## config.mk

```make
export PLATFORM = ihp-sg13g2
export DESIGN_NAME = shift_add_multiplier
export DESIGN_NICKNAME = d
export VERILOG_FILES = /design/src/rtl/shift_add_multiplier.sv
export SDC_FILE = /design/constraint.sdc
export NUM_CORES = 1
export LEC_CHECK = 0
export ABC_AREA = 0
export BUFFER_PORTS_ARGS = -buffer_cell sg13g2_buf_1
export CAP_MARGIN = 40
export CORE_ASPECT_RATIO = 1.1
export CORE_MARGIN = 35
export CORE_UTILIZATION = 60
export CTS_CLUSTER_DIAMETER = 40
export CTS_CLUSTER_SIZE = 8
export DETAILED_ROUTE_END_ITERATION = 10
export PLACE_DENSITY_LB_ADDON = 0.12
export REMOVE_ABC_BUFFERS = 1
export SYNTH_ARGS = -nofsm -noshare
export SYNTH_HDL_FRONTEND = slang
export SYNTH_SLANG_ARGS = --single-unit
```

## constraint.sdc

```tcl
create_clock -name clk -period 1.6 [get_ports clk]
set_input_delay 0.32 -clock clk [delete_from_list [all_inputs] [get_ports clk]]
set_output_delay 0.32 -clock clk [all_outputs]
set_load 0.02 [all_outputs]
```

## src/rtl/shift_add_multiplier.sv

```systemverilog
// ---------------------------------------------------------------------------
// shift_add_multiplier
//
// Sequential unsigned shift-and-add multiplier sharing the narrow-bus
// start/done/flag handshake of the restoring divider. Operands arrive
// serially on bus_in (multiplicand with start, multiplier one cycle later).
// The product is computed over WIDTH iterations and returned on bus_out as
// two beats: high half, then low half.
//
// Parameters:
//   WIDTH          operand and bus width; product is 2*WIDTH bits
//
// Ports:
//   clk            system clock, rising-edge active
//   rst            synchronous reset, active-high
//   bus_in         operand bus (multiplicand in start cycle, multiplier next)
//   start          begin operation; sampled only when idle
//   bus_out        product beat: high half in OUT_HI, low half in OUT_LO
//   done           high during both output beats
//   out_hi         high during the high-half beat
//   busy           high whenever not idle
//   zero_flag      product == 0; valid from OUT_HI until next accepted start
//   overflow_flag  product high half != 0; same validity as zero_flag
//
// Build option:
//   MUL_ZERO_SKIP_EN  when defined, a zero operand skips the iteration phase
//                     and jumps straight to the output beats.
// ---------------------------------------------------------------------------
module shift_add_multiplier #(
   parameter int unsigned WIDTH = 5
) (
   input  logic             clk,
   input  logic             rst,
   input  logic [WIDTH-1:0] bus_in,
   input  logic             start,
   output logic [WIDTH-1:0] bus_out,
   output logic             done,
   output logic             out_hi,
   output logic             busy,
   output logic             zero_flag,
   output logic             overflow_flag
);

   localparam int unsigned CW = $clog2(WIDTH) + 1;

   typedef enum logic [2:0] {
      S_IDLE,
      S_LOAD_B,
      S_CALC,
      S_OUT_HI,
      S_OUT_LO
   } state_t;

   state_t           r_state;
   logic [WIDTH-1:0] r_a;
   logic [WIDTH-1:0] r_q;
   logic [WIDTH-1:0] r_p;
   logic [CW-1:0]    r_cnt;
   logic [WIDTH-1:0] r_bus_out;
   logic             r_done;
   logic             r_out_hi;
   logic             r_busy;
   logic             r_zero;
   logic             r_ovf;

   logic [WIDTH:0]   w_sum;
   logic [WIDTH-1:0] w_p_next;
   logic [WIDTH-1:0] w_q_next;
   logic             w_last;

   // One iteration: conditionally add the multiplicand into the accumulator,
   // then shift {carry, sum, Q} right by one. The carry lands in the MSB of P
   // and the sum LSB moves into the vacated MSB of Q.
   always_comb begin
      w_sum    = {1'b0, r_p} + (r_q[0] ? {1'b0, r_a} : '0);
      w_p_next = w_sum[WIDTH:1];
      w_q_next = {w_sum[0], r_q[WIDTH-1:1]};
      w_last   = (r_cnt == CW'(WIDTH - 1));
   end

   always_ff @(posedge clk) begin
      if (rst) begin
         r_state   <= S_IDLE;
         r_a       <= '0;
         r_q       <= '0;
         r_p       <= '0;
         r_cnt     <= '0;
         r_bus_out <= '0;
         r_done    <= 1'b0;
         r_out_hi  <= 1'b0;
         r_busy    <= 1'b0;
         r_zero    <= 1'b0;
         r_ovf     <= 1'b0;
      end else begin
         case (r_state)
            S_IDLE: begin
               // Flags keep the previous result until a new operation is taken.
               if (start) begin
                  r_a     <= bus_in;
                  r_p     <= '0;
                  r_cnt   <= '0;
                  r_zero  <= 1'b0;
                  r_ovf   <= 1'b0;
                  r_busy  <= 1'b1;
                  r_state <= S_LOAD_B;
               end
            end

            S_LOAD_B: begin
`ifdef MUL_ZERO_SKIP_EN
               if ((r_a == '0) || (bus_in == '0)) begin
                  r_p       <= '0;
                  r_q       <= '0;
                  r_zero    <= 1'b1;
                  r_ovf     <= 1'b0;
                  r_bus_out <= '0;
                  r_done    <= 1'b1;
                  r_out_hi  <= 1'b1;
                  r_state   <= S_OUT_HI;
               end else begin
                  r_q     <= bus_in;
                  r_state <= S_CALC;
               end
`else
               r_q     <= bus_in;
               r_state <= S_CALC;
`endif
            end

            S_CALC: begin
               r_p   <= w_p_next;
               r_q   <= w_q_next;
               r_cnt <= r_cnt + 1'b1;
               if (w_last) begin
                  // Flags and the high beat come from the final product
                  // directly so they are registered on entry to OUT_HI.
                  r_zero    <= ({w_p_next, w_q_next} == '0);
                  r_ovf     <= (w_p_next != '0);
                  r_bus_out <= w_p_next;
                  r_done    <= 1'b1;
                  r_out_hi  <= 1'b1;
                  r_state   <= S_OUT_HI;
               end
            end

            S_OUT_HI: begin
               r_bus_out <= r_q;
               r_done    <= 1'b1;
               r_out_hi  <= 1'b0;
               r_state   <= S_OUT_LO;
            end

            S_OUT_LO: begin
               r_bus_out <= '0;
               r_done    <= 1'b0;
               r_out_hi  <= 1'b0;
               r_busy    <= 1'b0;
               r_state   <= S_IDLE;
            end

            default: begin
               r_bus_out <= '0;
               r_done    <= 1'b0;
               r_out_hi  <= 1'b0;
               r_busy    <= 1'b0;
               r_state   <= S_IDLE;
            end
         endcase
      end
   end

   assign bus_out       = r_bus_out;
   assign done          = r_done;
   assign out_hi        = r_out_hi;
   assign busy          = r_busy;
   assign zero_flag     = r_zero;
   assign overflow_flag = r_ovf;

endmodule

```

==> results of run 1 <==
worst max path at each step:
stage / startpoint / to
floorplan: r_state[0] / bus_out[2]
global placement: start / r_p[2]
detailed placement: start / r_cnt[1]
CTS: r_p[0] / bus_out[4]
global route: r_state[2] / r_cnt[3]
finish: r_p[0] / bus_out[4]
power groups by stage:
stage	sequential, mW	combinational (mW)	clock, mW
after floorplan	1.19	0.115	0
after global placement	1.18	0.191	0
after detailed placement	1.18	0.195	0
after CTS	1.17	0.196	0.404
after global routing	1.17	0.222	0.431
final	1.17	0.197	0.393
cells by family after synthesis:
| kind of cell | share of synthesized area, % |
|---|---|
| other | 0.198 |
| multiplexers | 1.48 |
| AO/OA/AOI/OAI | 14.3 |
| buffers and inverters | 8.05 |
| AND/OR/NAND/NOR | 31.7 |
| flip-flops | 42.7 |
| XOR/XNOR | 1.58 |
worst register-to-register path, stage by stage, from the launching register on:
cell	delay, ps
sg13g2_dfrbpq_1	270
sg13g2_a22oi_1	160
sg13g2_o21ai_1	170
sg13g2_a221oi_1	200
sg13g2_or3_1	200
sg13g2_a221oi_1	150
stage by stage:
step / total power, mW / cell area (sq um) / worst slack (ps)
4_1_cts: 1.77 / 4090 / 294
5_1_grt: 1.83 / 4090 / 191
3_3_place_gp: 1.37 / 3960 / 388
6_report: 1.76 / 4090 / 290
3_5_place_dp: 1.38 / 3960 / 295
2_1_floorplan: 1.30 / 3710 / 458
per-layer routing:
layer   vias up  GRT usage [%]
Metal5        -              0
Metal3       75           7.00
Metal4        3              0
Metal2      855           11.2
Metal1     1011              -
flip-flops by register name (all words and copies together), names as in the netlist:
register       cells
overflow_flag      1
r_q                5
r_p                5
zero_flag          1
r_a                5
done               1
bus_out            5
r_cnt              4
out_hi             1
r_state            3
busy               1
placed cells by master (no fill, tap or decap), types with 9 or more instances in the layout:
cell,instances
sg13g2_a21oi_1,27
sg13g2_buf_1,32
sg13g2_buf_4,9
sg13g2_dfrbpq_1,32
sg13g2_inv_1,20
sg13g2_nand2_1,27
sg13g2_nand3_1,14
sg13g2_nand4_1,9
sg13g2_nor2_1,27
sg13g2_nor3_1,15
sg13g2_o21ai_1,12
sg13g2_tiehi,32
layout make-up:
type / instances / area [sq um] / share of cell area, %
multi-input cells: 189 / 1800 / 44.1
tie cells: 32 / 232 / 5.67
repair buffers: 34 / 250 / 6.12
flip-flops and latches: 32 / 1570 / 38.3
inverters: 20 / 109 / 2.66
clock buffers: 9 / 131 / 3.19
==> results.txt, run 1 <==
----------------------------------------------------
[Routing]
  Routed wl Metal3 ... about 3.2 mm
  Via count ... 1944
  Starting DRT DRC Count ... 171
  Total detailed-routing wirelength ... 7.12 mm
  Number of nets with antenna violations after detailed routing ... 0
  Top routing layer used ... Metal5
  Via-to-Cell Ratio ... 6.15
  Detailed-router iteration count before antenna repair ... 4
  WL/cell ... roughly 23 microns
  Wl on Metal2 ... 3.45 mm
  Metal4 WL ... 468 microns
  Remaining DRCs ... 0

[Critical path]
  Logic depth of the worst setup path including buffers ... 5
  Register-to-register path setup slack ... 290 ps
  Worst r2r path cells ... 5
  Setup Crit Path Kind ... register to register
  Most used cell, CP ... sg13g2_a221oi_1
  Required time at the endpoint of the critical path ... ~1700 ps
  Critical-path cell with the highest stage delay ... sg13g2_dfrbpq_1
  Largest delay contributor family on the critical path ... compound AO/OA/AOI/OAI gates
  End of the worst register-to-register path ... bus_out[4]
  Worst Setup Start Kind ... register
  Critical register-to-register path startpoint ... r_p[0]
  CP endpoint kind ... register
  Worst path cell trace ... a22oi_1 -> o21ai_1 -> a221oi_1 -> or3_1 -> a221oi_1
  Buffers plus inverters on the worst setup path ... 0
  Largest incremental delay on the critical path ... 270 ps
  Arrival time of data at the critical path endpoint ... 1380 ps
  Largest fanout on the critical path ... 8

[Run status]
  Status ... completed

[Power]
  Peak VDD IR ... around 4800 uV
  Switching part of the total ... 19.8%
  Leakage Power ... 109 nW
  Share of power burned in the clock network ... between 20% and 30%
  Cell internal power dissipation ... 1.41 mW
  Share of power burned in registers ... 66.4%
  Switching pwr ... 0.349 mW
  Comb power frac ... between 10 and 15%
  Power Density ... approximately 430 mW/mm^2

[Floorplan]
  Core Area ... roughly 0.0056 sq mm
  Die ar. ... 0.0220 sq mm
  Number of ports placed on the die boundary ... 18
  Site Rows ... 20
  Chip height ... around 150 microns
  Chip Width ... 145 microns
  Starting Density ... between 60% and 70%
  N_taps ... 0

[Timing]
  Worst Max-Slew Pin Slew ... 335 ps
  Unrepaired setup endpoints after global routing ... no
  Max-fanout violation count ... 0
  Final setup viols ... 0
  Final-layout worst hold slack ... 278 ps
  Setup skew after layout ... around 6.6 ps
  Min cycle time layout ... around 1300 ps
  Final hold viol count ... 0
  Top achievable clock speed ... 764 MHz
  Setup TNS after final layout ... 0 ps
  Tightest slew margin relative to the limit ... between 80% and 90%
  Final Max Slew Viols ... 0
  Final cycle utilization of the critical path ... roughly four fifths

[Yosys]
  Summed instance area of the synthesized netlist ... roughly 0.0037 sq mm
  Cell with the most instances after synthesis ... sg13g2_dfrbpq_1
  Most area-hungry cell type in the Yosys netlist ... sg13g2_dfrbpq_1
  Share of synthesized area occupied by flip-flops and latches ... 42.7%
  Yosys reg bits ... 32
  Dominant cells by area after synthesis ... sg13g2_dfrbpq_1 43%, sg13g2_a21oi_1 6.7%, sg13g2_nand2_1 5.3%
  Mean cell area of the mapped netlist ... 14.2 sq um
  Number of instances in the synthesized netlist ... roughly 260
  Yosys cell types ... 33
  Predominant post-synthesis flop cell ... sg13g2_dfrbpq_1
  Warning count from the yosys run ... 1
  Ranking of synthesized cells by instance count ... 32 x sg13g2_dfrbpq_1, 27 x sg13g2_a21oi_1, 27 x sg13g2_nand2_1, 27 x sg13g2_nor2_1, 20 x sg13g2_inv_1
  Proportion of netlist area held by the largest area contributor ... between 40% and 50%

[Clock tree]
  Number of buffers inserted by hold repair at cts ... 0
  Clock Pin Slew Worst Setup and Hold Paths ... around 40 ps
  Post-CTS Resized ... 0
  CTS root buf ... sg13g2_buf_4
  TritonCTS clock tree ... built
  CTS Buf Count ... 9
  # clock sinks ... 32
  Number of buffers on the longest clock path ... 2
  Source-to-sink clock delay at the later pin of the worst-skew pair ... 220 ps
  Number of buffers inserted to repair setup after CTS ... 0
  Htree depth ... 3

[Cells and area]
  Number of antenna cells inserted ... 0
  # fillers ... 272
  Post-Route Utilization ... between 70% and 80%
  Share of layout cells above drive strength 1 ... 5.06%
  Layout Area Growth over Synthesis ... 11.4%
  Non-filler cells in the finished layout ... 316
  Number of nets in the layout ... 326

[Placed design]
  Total instance count after detailed placement ... 307
  Count of buffers inserted at the top-level ports ... 17
  HPWL Detailed ... roughly 5.8 mm
  Routability congestion estimate ... 0.505

[Worst hold path]
  Worst Min Path Start ... busy
  Cell depth of the worst hold path ... 2
  Hold Crit Class ... register to register
  Worst Hold End ... busy

[GRT]
  First-pass GRT wire length ... 11.4 mm
  Via count of the first global-routing pass ... 1888
  Largest net degree at the start of global routing ... 9
  Total overflow reported by the global router ... 0
  Antenna violations before repair ... 0
  GRT Overall Usage ... under 10%

[Run]
  Max_cap viols ... 0

----------------------------------------------------
No activity file was read; power rests on OpenSTA's default activity.
==> run 2: changes to the inputs <==
CORE_UTILIZATION = 54   (was 60)
clock period = 1.1 ns   (was 1.6 ns; I/O delays follow)
==> results.txt, run 2 (synthesis gave the netlist of run 1 again) <==
----------------------------------------------------
[Run status]
  Status ... completed (unchanged)

[Floorplan]
  Chip Width ... 149 microns (was 145 microns)
  Die ar. ... 0.0233 sq mm (was 0.0220 sq mm)
  Core Area ... 0.00651 sq mm (was 0.00562 sq mm)
  Number of ports placed on the die boundary ... 18 (unchanged)
  Starting Density ... 56.5% (was 65.3%)
  N_taps ... 0 (unchanged)
  Chip height ... 157 microns (was 152 microns)
  Site Rows ... 22 (was 20)

[GRT]
  GRT Overall Usage ... 4.48% (was 4.44%)
  Largest net degree at the start of global routing ... 9 (unchanged)
  Total overflow reported by the global router ... 0 (unchanged)
  Antenna violations before repair ... 0 (unchanged)
  Via count of the first global-routing pass ... 2029 (was 1888)
  First-pass GRT wire length ... 11.8 mm (was 11.4 mm)

[Power]
  Switching pwr ... 0.509 mW (was 0.349 mW)
  Power Density ... 592 mW/mm^2 (was 430 mW/mm^2)
  Peak VDD IR ... 7660 uV (was 4750 uV)
  Share of power burned in the clock network ... 21.7% (was 22.3%)
  Cell internal power dissipation ... 2.08 mW (was 1.41 mW)
  Share of power burned in registers ... 65.6% (was 66.4%)
  Comb power frac ... 12.7% (was 11.2%)
  Leakage Power ... 146 nW (was 109 nW)
  Switching part of the total ... 19.6% (was 19.8%)

[Worst hold path]
  Cell depth of the worst hold path ... 3 (was 2)
  Hold Crit Class ... primary input to register (was register to register)

[Placed design]
  Placement-stage cell area ... 0.00414 sq mm (was 0.00396 sq mm)
  Total instance count after detailed placement ... 330 (was 307)
  Place WS ... -21.0 ps (was 295 ps)
  HPWL Detailed ... 6.05 mm (was 5.76 mm)
  Count of buffers inserted at the top-level ports ... 17 (unchanged)
  Routability congestion estimate ... 0.491 (was 0.505)

[Clock tree]
  Source-to-sink clock delay at the later pin of the worst-skew pair ... 230 ps (was 220 ps)
  Number of buffers inserted by hold repair at cts ... 0 (unchanged)
  CTS Buf Count ... 9 (unchanged)
  Htree depth ... 3 (unchanged)
  Clock Pin Slew Worst Setup and Hold Paths ... 40 ps (about the same)
  Number of buffers on the longest clock path ... 2 (unchanged)
  # clock sinks ... 32 (unchanged)
  CTS root buf ... sg13g2_buf_4 (unchanged)
  TritonCTS clock tree ... built (unchanged)

[Cells and area]
  Layout Area Growth over Synthesis ... 19.3% (was 11.4%)
  Non-filler cells in the finished layout ... 344 (was 316)
  Leading cell type in the layout, fill and taps excluded ... sg13g2_buf_1
  Number of nets in the layout ... 354 (was 326)
  Fin area ... 0.00438 sq mm (was 0.00409 sq mm)
  Number of antenna cells inserted ... 0 (unchanged)
  Highest-count cells in the layout ignoring fill and taps ... 46 x sg13g2_buf_1, 32 x sg13g2_tiehi, 26 x sg13g2_nand2_1, 26 x sg13g2_a21oi_1, 26 x sg13g2_dfrbpq_1 (was 32 x sg13g2_dfrbpq_1, 32 x sg13g2_tiehi, 32 x sg13g2_buf_1)
  Share of layout cells above drive strength 1 ... 12.2% (was 5.06%)

[Timing]
  Tightest slew margin relative to the limit ... 92.6% (was 86.6%)
  Worst Max-Slew Pin Slew ... 184 ps (was 335 ps)
  Final cycle utilization of the critical path ... 99.4% (was 81.9%)
  Top achievable clock speed ... 915 MHz (was 764 MHz)
  Final Max Slew Viols ... 0 (unchanged)
  Max-fanout violation count ... 0 (unchanged)
  Final hold viol count ... 0 (unchanged)
  Final-layout worst hold slack ... 193 ps (was 278 ps)
  Setup skew after layout ... 6.14 ps (was 6.61 ps)
  Slack of the critical path ... 6.51 ps (was 290 ps)
  Unrepaired setup endpoints after global routing ... yes (was no)
  Final setup viols ... 0 (unchanged)
  Min cycle time layout ... 1090 ps (was 1310 ps)

[Critical path]
  Largest fanout on the critical path ... 5 (was 8)
  Worst Setup Start Kind ... register (unchanged)
  Setup Crit Path Kind ... register to register (unchanged)
  CP endpoint kind ... register (unchanged)
  Arrival time of data at the critical path endpoint ... 1180 ps (was 1380 ps)
  Required time at the endpoint of the critical path ... 1190 ps (was 1670 ps)
  Worst r2r path cells ... 7 (was 5)

[Routing]
  Remaining DRCs ... 0 (unchanged)
  Via count ... 2012 (was 1944)
  Total detailed-routing wirelength ... 7.40 mm (was 7.12 mm)
  Starting DRT DRC Count ... 118 (was 171)
  Via-to-Cell Ratio ... 5.85 (was 6.15)
  Detailed-router iteration count before antenna repair ... 4 (unchanged)
  WL/cell ... 21.5 microns (was 22.5 microns)
  Number of nets with antenna violations after detailed routing ... 0 (unchanged)

[Run]
  Max_cap viols ... 0 (unchanged)

----------------------------------------------------
run 2: path summary, 6_finish.rpt:
check | start | end | slack [ps]
setup / recovery | r_p[0] | bus_out[4] | 7
hold / removal | bus_in[1] | r_a[1] | 190
setup reg to reg | r_p[0] | bus_out[4] | 7
hold reg to reg | busy | busy | 290
run 2: layout make-up:
cell class,instances,area (sq um)
fill,357,2120
multi-input combinational,189,1840
clock buffer,9,131
sequential,32,1580
timing repair buffer,62,490
tie,32,232
inverter,20,109
run 2: through the flow:
stage	util (%)	setup TNS, ps	power [mW]
floorplan	-	-41.9	1.89
global placement	63.6	0	2.02
detailed placement	63.6	-21.0	2.03
CTS	65.9	0	2.59
global route	67.3	-219	2.70
finish	67.3	0	2.59
run 2: routing by layer:
| layer | track usage, % | wire, microns | vias up |
|---|---|---|---|
| Metal5 | 0 | 8 | - |
| Metal4 | 0 | 349 | 2 |
| Metal3 | 7.22 | 3230 | 62 |
| Metal2 | 11.1 | 3820 | 886 |
| Metal1 | - | - | 1062 |
run 2: power by group through the flow:
stage / combinational (mW) / sequential, mW / clock, mW
floorplan: 0.167 / 1.73 / 0
detailed placement: 0.314 / 1.71 / 0
CTS: 0.315 / 1.70 / 0.583
global placement: 0.310 / 1.71 / 0
finish: 0.329 / 1.70 / 0.563
global route: 0.368 / 1.71 / 0.624
run 2: critical path, cell delays in order (launching register included):
cell,delay [ps]
sg13g2_dfrbpq_1,190
sg13g2_a22oi_1,80
sg13g2_buf_1,100
sg13g2_nor4_2,120
sg13g2_a221oi_1,60
sg13g2_buf_2,120
sg13g2_or3_1,140
sg13g2_a221oi_1,130
run 2: timing repair:
| item | in CTS | in global routing |
|---|---|---|
| pin swaps | 1 | 13 |
| setup buffers | 1 | 4 |
| setup endpoints to repair | 1 | 18 |
| resized for setup | 1 | 21 |
==> run 3: changes to the inputs <==
ABC_AREA = 1   (was 0)
CORE_UTILIZATION = 52   (was 54)
==> results.txt, run 3 <==
----------------------------------------------------
[GRT]
  First-pass GRT wire length ... 8.62 mm (was 11.8 mm)
  Via count of the first global-routing pass ... 1442 (was 2029)
  Antenna violations before repair ... 0 (unchanged)
  Total overflow reported by the global router ... 0 (unchanged)
  Largest net degree at the start of global routing ... 9 (unchanged)
  GRT Overall Usage ... 3.75% (was 4.48%)

[Power]
  Comb power frac ... 15.0% (was 12.7%)
  Leakage Power ... 126 nW (was 146 nW)
  Switching part of the total ... 21.2% (was 19.6%)
  Share of power burned in the clock network ... 20.4% (was 21.7%)
  Share of power burned in registers ... 64.6% (was 65.6%)
  Total power draw ... 2.76 mW (was 2.59 mW)
  Cell internal power dissipation ... 2.18 mW (was 2.08 mW)
  Switching pwr ... 0.587 mW (was 0.509 mW)
  Peak VDD IR ... 9180 uV (was 7660 uV)
  Power Density ... 753 mW/mm^2 (was 592 mW/mm^2)

[Timing]
  Setup skew after layout ... 6.45 ps (was 6.14 ps)
  Final cycle utilization of the critical path ... 97.9% (was 99.4%)
  Final-layout worst hold slack ... 174 ps (was 193 ps)
  Setup TNS after final layout ... 0 ps (unchanged)
  Final hold viol count ... 0 (unchanged)
  Min cycle time layout ... 1080 ps (was 1090 ps)
  Worst Max-Slew Pin Slew ... 191 ps (was 184 ps)
  Max-fanout violation count ... 0 (unchanged)
  Final setup viols ... 0 (unchanged)
  Final Max Slew Viols ... 0 (unchanged)
  Top achievable clock speed ... 929 MHz (was 915 MHz)
  Tightest slew margin relative to the limit ... 92.4% (was 92.6%)
  Unrepaired setup endpoints after global routing ... yes (unchanged)

[Routing]
  WL/cell ... 20.2 microns (was 21.5 microns)
  Via-to-Cell Ratio ... 5.39 (was 5.85)
  Via count ... 1499 (was 2012)
  Total detailed-routing wirelength ... 5.62 mm (was 7.40 mm)
  Remaining DRCs ... 0 (unchanged)
  Number of nets with antenna violations after detailed routing ... 0 (unchanged)
  Detailed-router iteration count before antenna repair ... 4 (unchanged)
  Starting DRT DRC Count ... 89 (was 118)

[Cells and area]
  Leading cell type in the layout, fill and taps excluded ... sg13g2_buf_1 (unchanged)
  Number of nets in the layout ... 288 (was 354)
  Non-filler cells in the finished layout ... 278 (was 344)
  Number of antenna cells inserted ... 0 (unchanged)
  Highest-count cells in the layout ignoring fill and taps ... 41 x sg13g2_buf_1, 37 x sg13g2_a21oi_1, 32 x sg13g2_tiehi, 29 x sg13g2_dfrbpq_1, 23 x sg13g2_nand2_1 (was 46 x sg13g2_buf_1, 32 x sg13g2_tiehi, 26 x sg13g2_nand2_1, 26 x sg13g2_a21oi_1, 26 x sg13g2_dfrbpq_1)
  Share of layout cells above drive strength 1 ... 13.7% (was 12.2%)
  Layout Area Growth over Synthesis ... 21.3% (was 19.3%)

[Clock tree]
  TritonCTS clock tree ... built (unchanged)
  # clock sinks ... 32 (unchanged)
  Clock Pin Slew Worst Setup and Hold Paths ... 40 ps (about the same)
  Htree depth ... 3 (unchanged)
  Number of buffers inserted by hold repair at cts ... 0 (unchanged)
  Number of buffers on the longest clock path ... 2 (unchanged)
  CTS root buf ... sg13g2_buf_4 (unchanged)
  Source-to-sink clock delay at the later pin of the worst-skew pair ... 230 ps (about the same)
  CTS Buf Count ... 9 (unchanged)

[Critical path]
  Setup Crit Path Kind ... register to register (unchanged)
  Worst path cell trace ... nand3_1 -> o21ai_1 -> nand2_1 -> nand2_2 -> nand2_2 -> nand2_2 -> nand2_2 -> nand2_2 -> nand2_2 -> a21oi_1 (was a22oi_1 -> buf_1 -> nor4_2 -> a221oi_1 -> buf_2 -> or3_1 -> a221oi_1)
  Largest fanout on the critical path ... 3 (was 5)
  Arrival time of data at the critical path endpoint ... 1170 ps (was 1180 ps)
  CP endpoint kind ... register (unchanged)
  Worst Setup Start Kind ... register (unchanged)
  Most used cell, CP ... sg13g2_nand2_2 (was sg13g2_a221oi_1)
  Required time at the endpoint of the critical path ... 1200 ps (was 1190 ps)
  Critical-path cell with the highest stage delay ... sg13g2_dfrbpq_1 (unchanged)
  Largest incremental delay on the critical path ... 200 ps (was 190 ps)

[Floorplan]
  Chip height ... 150 microns (was 157 microns)
  Site Rows ... 20 (was 22)
  Starting Density ... 55.2% (was 56.5%)
  Chip Width ... 143 microns (was 149 microns)
  Number of ports placed on the die boundary ... 18 (unchanged)
  N_taps ... 0 (unchanged)
  Die ar. ... 0.0214 sq mm (was 0.0233 sq mm)
  Core Area ... 0.00548 sq mm (was 0.00651 sq mm)

[Placed design]
  Count of buffers inserted at the top-level ports ... 17 (unchanged)
  Routability congestion estimate ... 0.483 (was 0.491)
  HPWL Detailed ... 4.43 mm (was 6.05 mm)
  Total instance count after detailed placement ... 260 (was 330)

[Yosys]
  Dominant cells by area after synthesis ... sg13g2_dfrbpq_1 52%, sg13g2_a21oi_1 11%, sg13g2_o21ai_1 6.0% (was sg13g2_dfrbpq_1 43%, sg13g2_a21oi_1 6.7%, sg13g2_nand2_1 5.3%)
  Share of synthesized area occupied by flip-flops and latches ... 51.8% (was 42.7%)
  Predominant post-synthesis flop cell ... sg13g2_dfrbpq_1 (unchanged)
  Cell with the most instances after synthesis ... sg13g2_a21oi_1 (was sg13g2_dfrbpq_1)
  Ranking of synthesized cells by instance count ... 38 x sg13g2_a21oi_1, 32 x sg13g2_dfrbpq_1, 23 x sg13g2_nand2_1 (was 32 x sg13g2_dfrbpq_1, 27 x sg13g2_a21oi_1, 27 x sg13g2_nand2_1, 27 x sg13g2_nor2_1, 20 x sg13g2_inv_1)
  Warning count from the yosys run ... 1 (unchanged)
  Yosys reg bits ... 32 (unchanged)
  Yosys cell types ... 24 (was 33)
  Number of instances in the synthesized netlist ... 198 (was 259)
  Most area-hungry cell type in the Yosys netlist ... sg13g2_dfrbpq_1 (unchanged)
  Mean cell area of the mapped netlist ... 15.3 sq um (was 14.2 sq um)
  Summed instance area of the synthesized netlist ... 0.00303 sq mm (was 0.00367 sq mm)
  Proportion of netlist area held by the largest area contributor ... 51.8% (was 42.7%)

[Run status]
  Status ... completed (unchanged)

[Worst hold path]
  Hold Crit Class ... primary input to register (unchanged)

[Run]
  Max_cap viols ... 0 (unchanged)

----------------------------------------------------
==> run 3: cell type report <==
| class | instances | area [sq um] |
|---|---|---|
| tie cells | 32 | 232 |
| inverters | 21 | 129 |
| flip-flops and latches | 32 | 1570 |
| clock buffers | 9 | 131 |
| repair buffers | 46 | 343 |
| fillers | 294 | 1810 |
| multi-input cells | 138 | 1260 |
==> run 3: what timing repair did <==
action | CTS | global route
pin swaps | 2 | 10
setup buffers | 0 | 10
setup endpoints to repair | 3 | 13
gates resized for setup | 1 | 9
==> run 3: power by group through the flow <==
stage | combinational, mW | clock, mW | sequential (mW)
global route | 0.465 | 0.640 | 1.79
global placement | 0.382 | 0 | 1.79
detailed placement | 0.383 | 0 | 1.80
finish | 0.415 | 0.564 | 1.78
floorplan | 0.229 | 0 | 1.81
CTS | 0.385 | 0.583 | 1.78
==> run 3: per-stage QoR <==
step                setup WS [ps]  utilization (%)  instance area, sq um
CTS                          33.1             65.2                  3570
global placement             56.3             62.8                  3440
detailed placement          -2.16             62.8                  3440
finish                       23.2             67.0                  3670
floorplan                   -2.72                -                  3170
global route                -61.1             67.0                  3670
==> run 3: kinds of logic after synthesis <==
kind of cell / share of synthesized area, %
and+or+nand+nor: 21.4
AOI/OAI and AO/OA: 18.7
DFF: 51.8
buffers and inverters: 6.89
xor gates and xnor gates: 0.959
other: 0.240
==> run 3: worst max-delay path: cells and delay by family (launching register included) <==
kind | cells | cell delay [ps]
DFF | 1 | 200
and+or+nand+nor | 8 | 520
AOI/OAI and AO/OA | 2 | 230
==> run 3: worst paths after layout <==
path / start / endpoint / slack [ps] / cells after the start
setup / recovery: r_a[0] / bus_out[4] / 20 / 10
setup reg to reg: r_a[0] / bus_out[4] / 20 / 10
hold reg to reg: r_cnt[3] / r_cnt[3] / 290 / 1
hold / removal: rst / r_cnt[2] / 170 / 2
==> run 3: layer usage <==
layer	up-vias	global-route usage, %	wire [microns]
Metal1	816	-	-
Metal4	0	0	110
Metal2	657	9.69	3120
Metal5	-	0	0
Metal3	26	5.71	2390
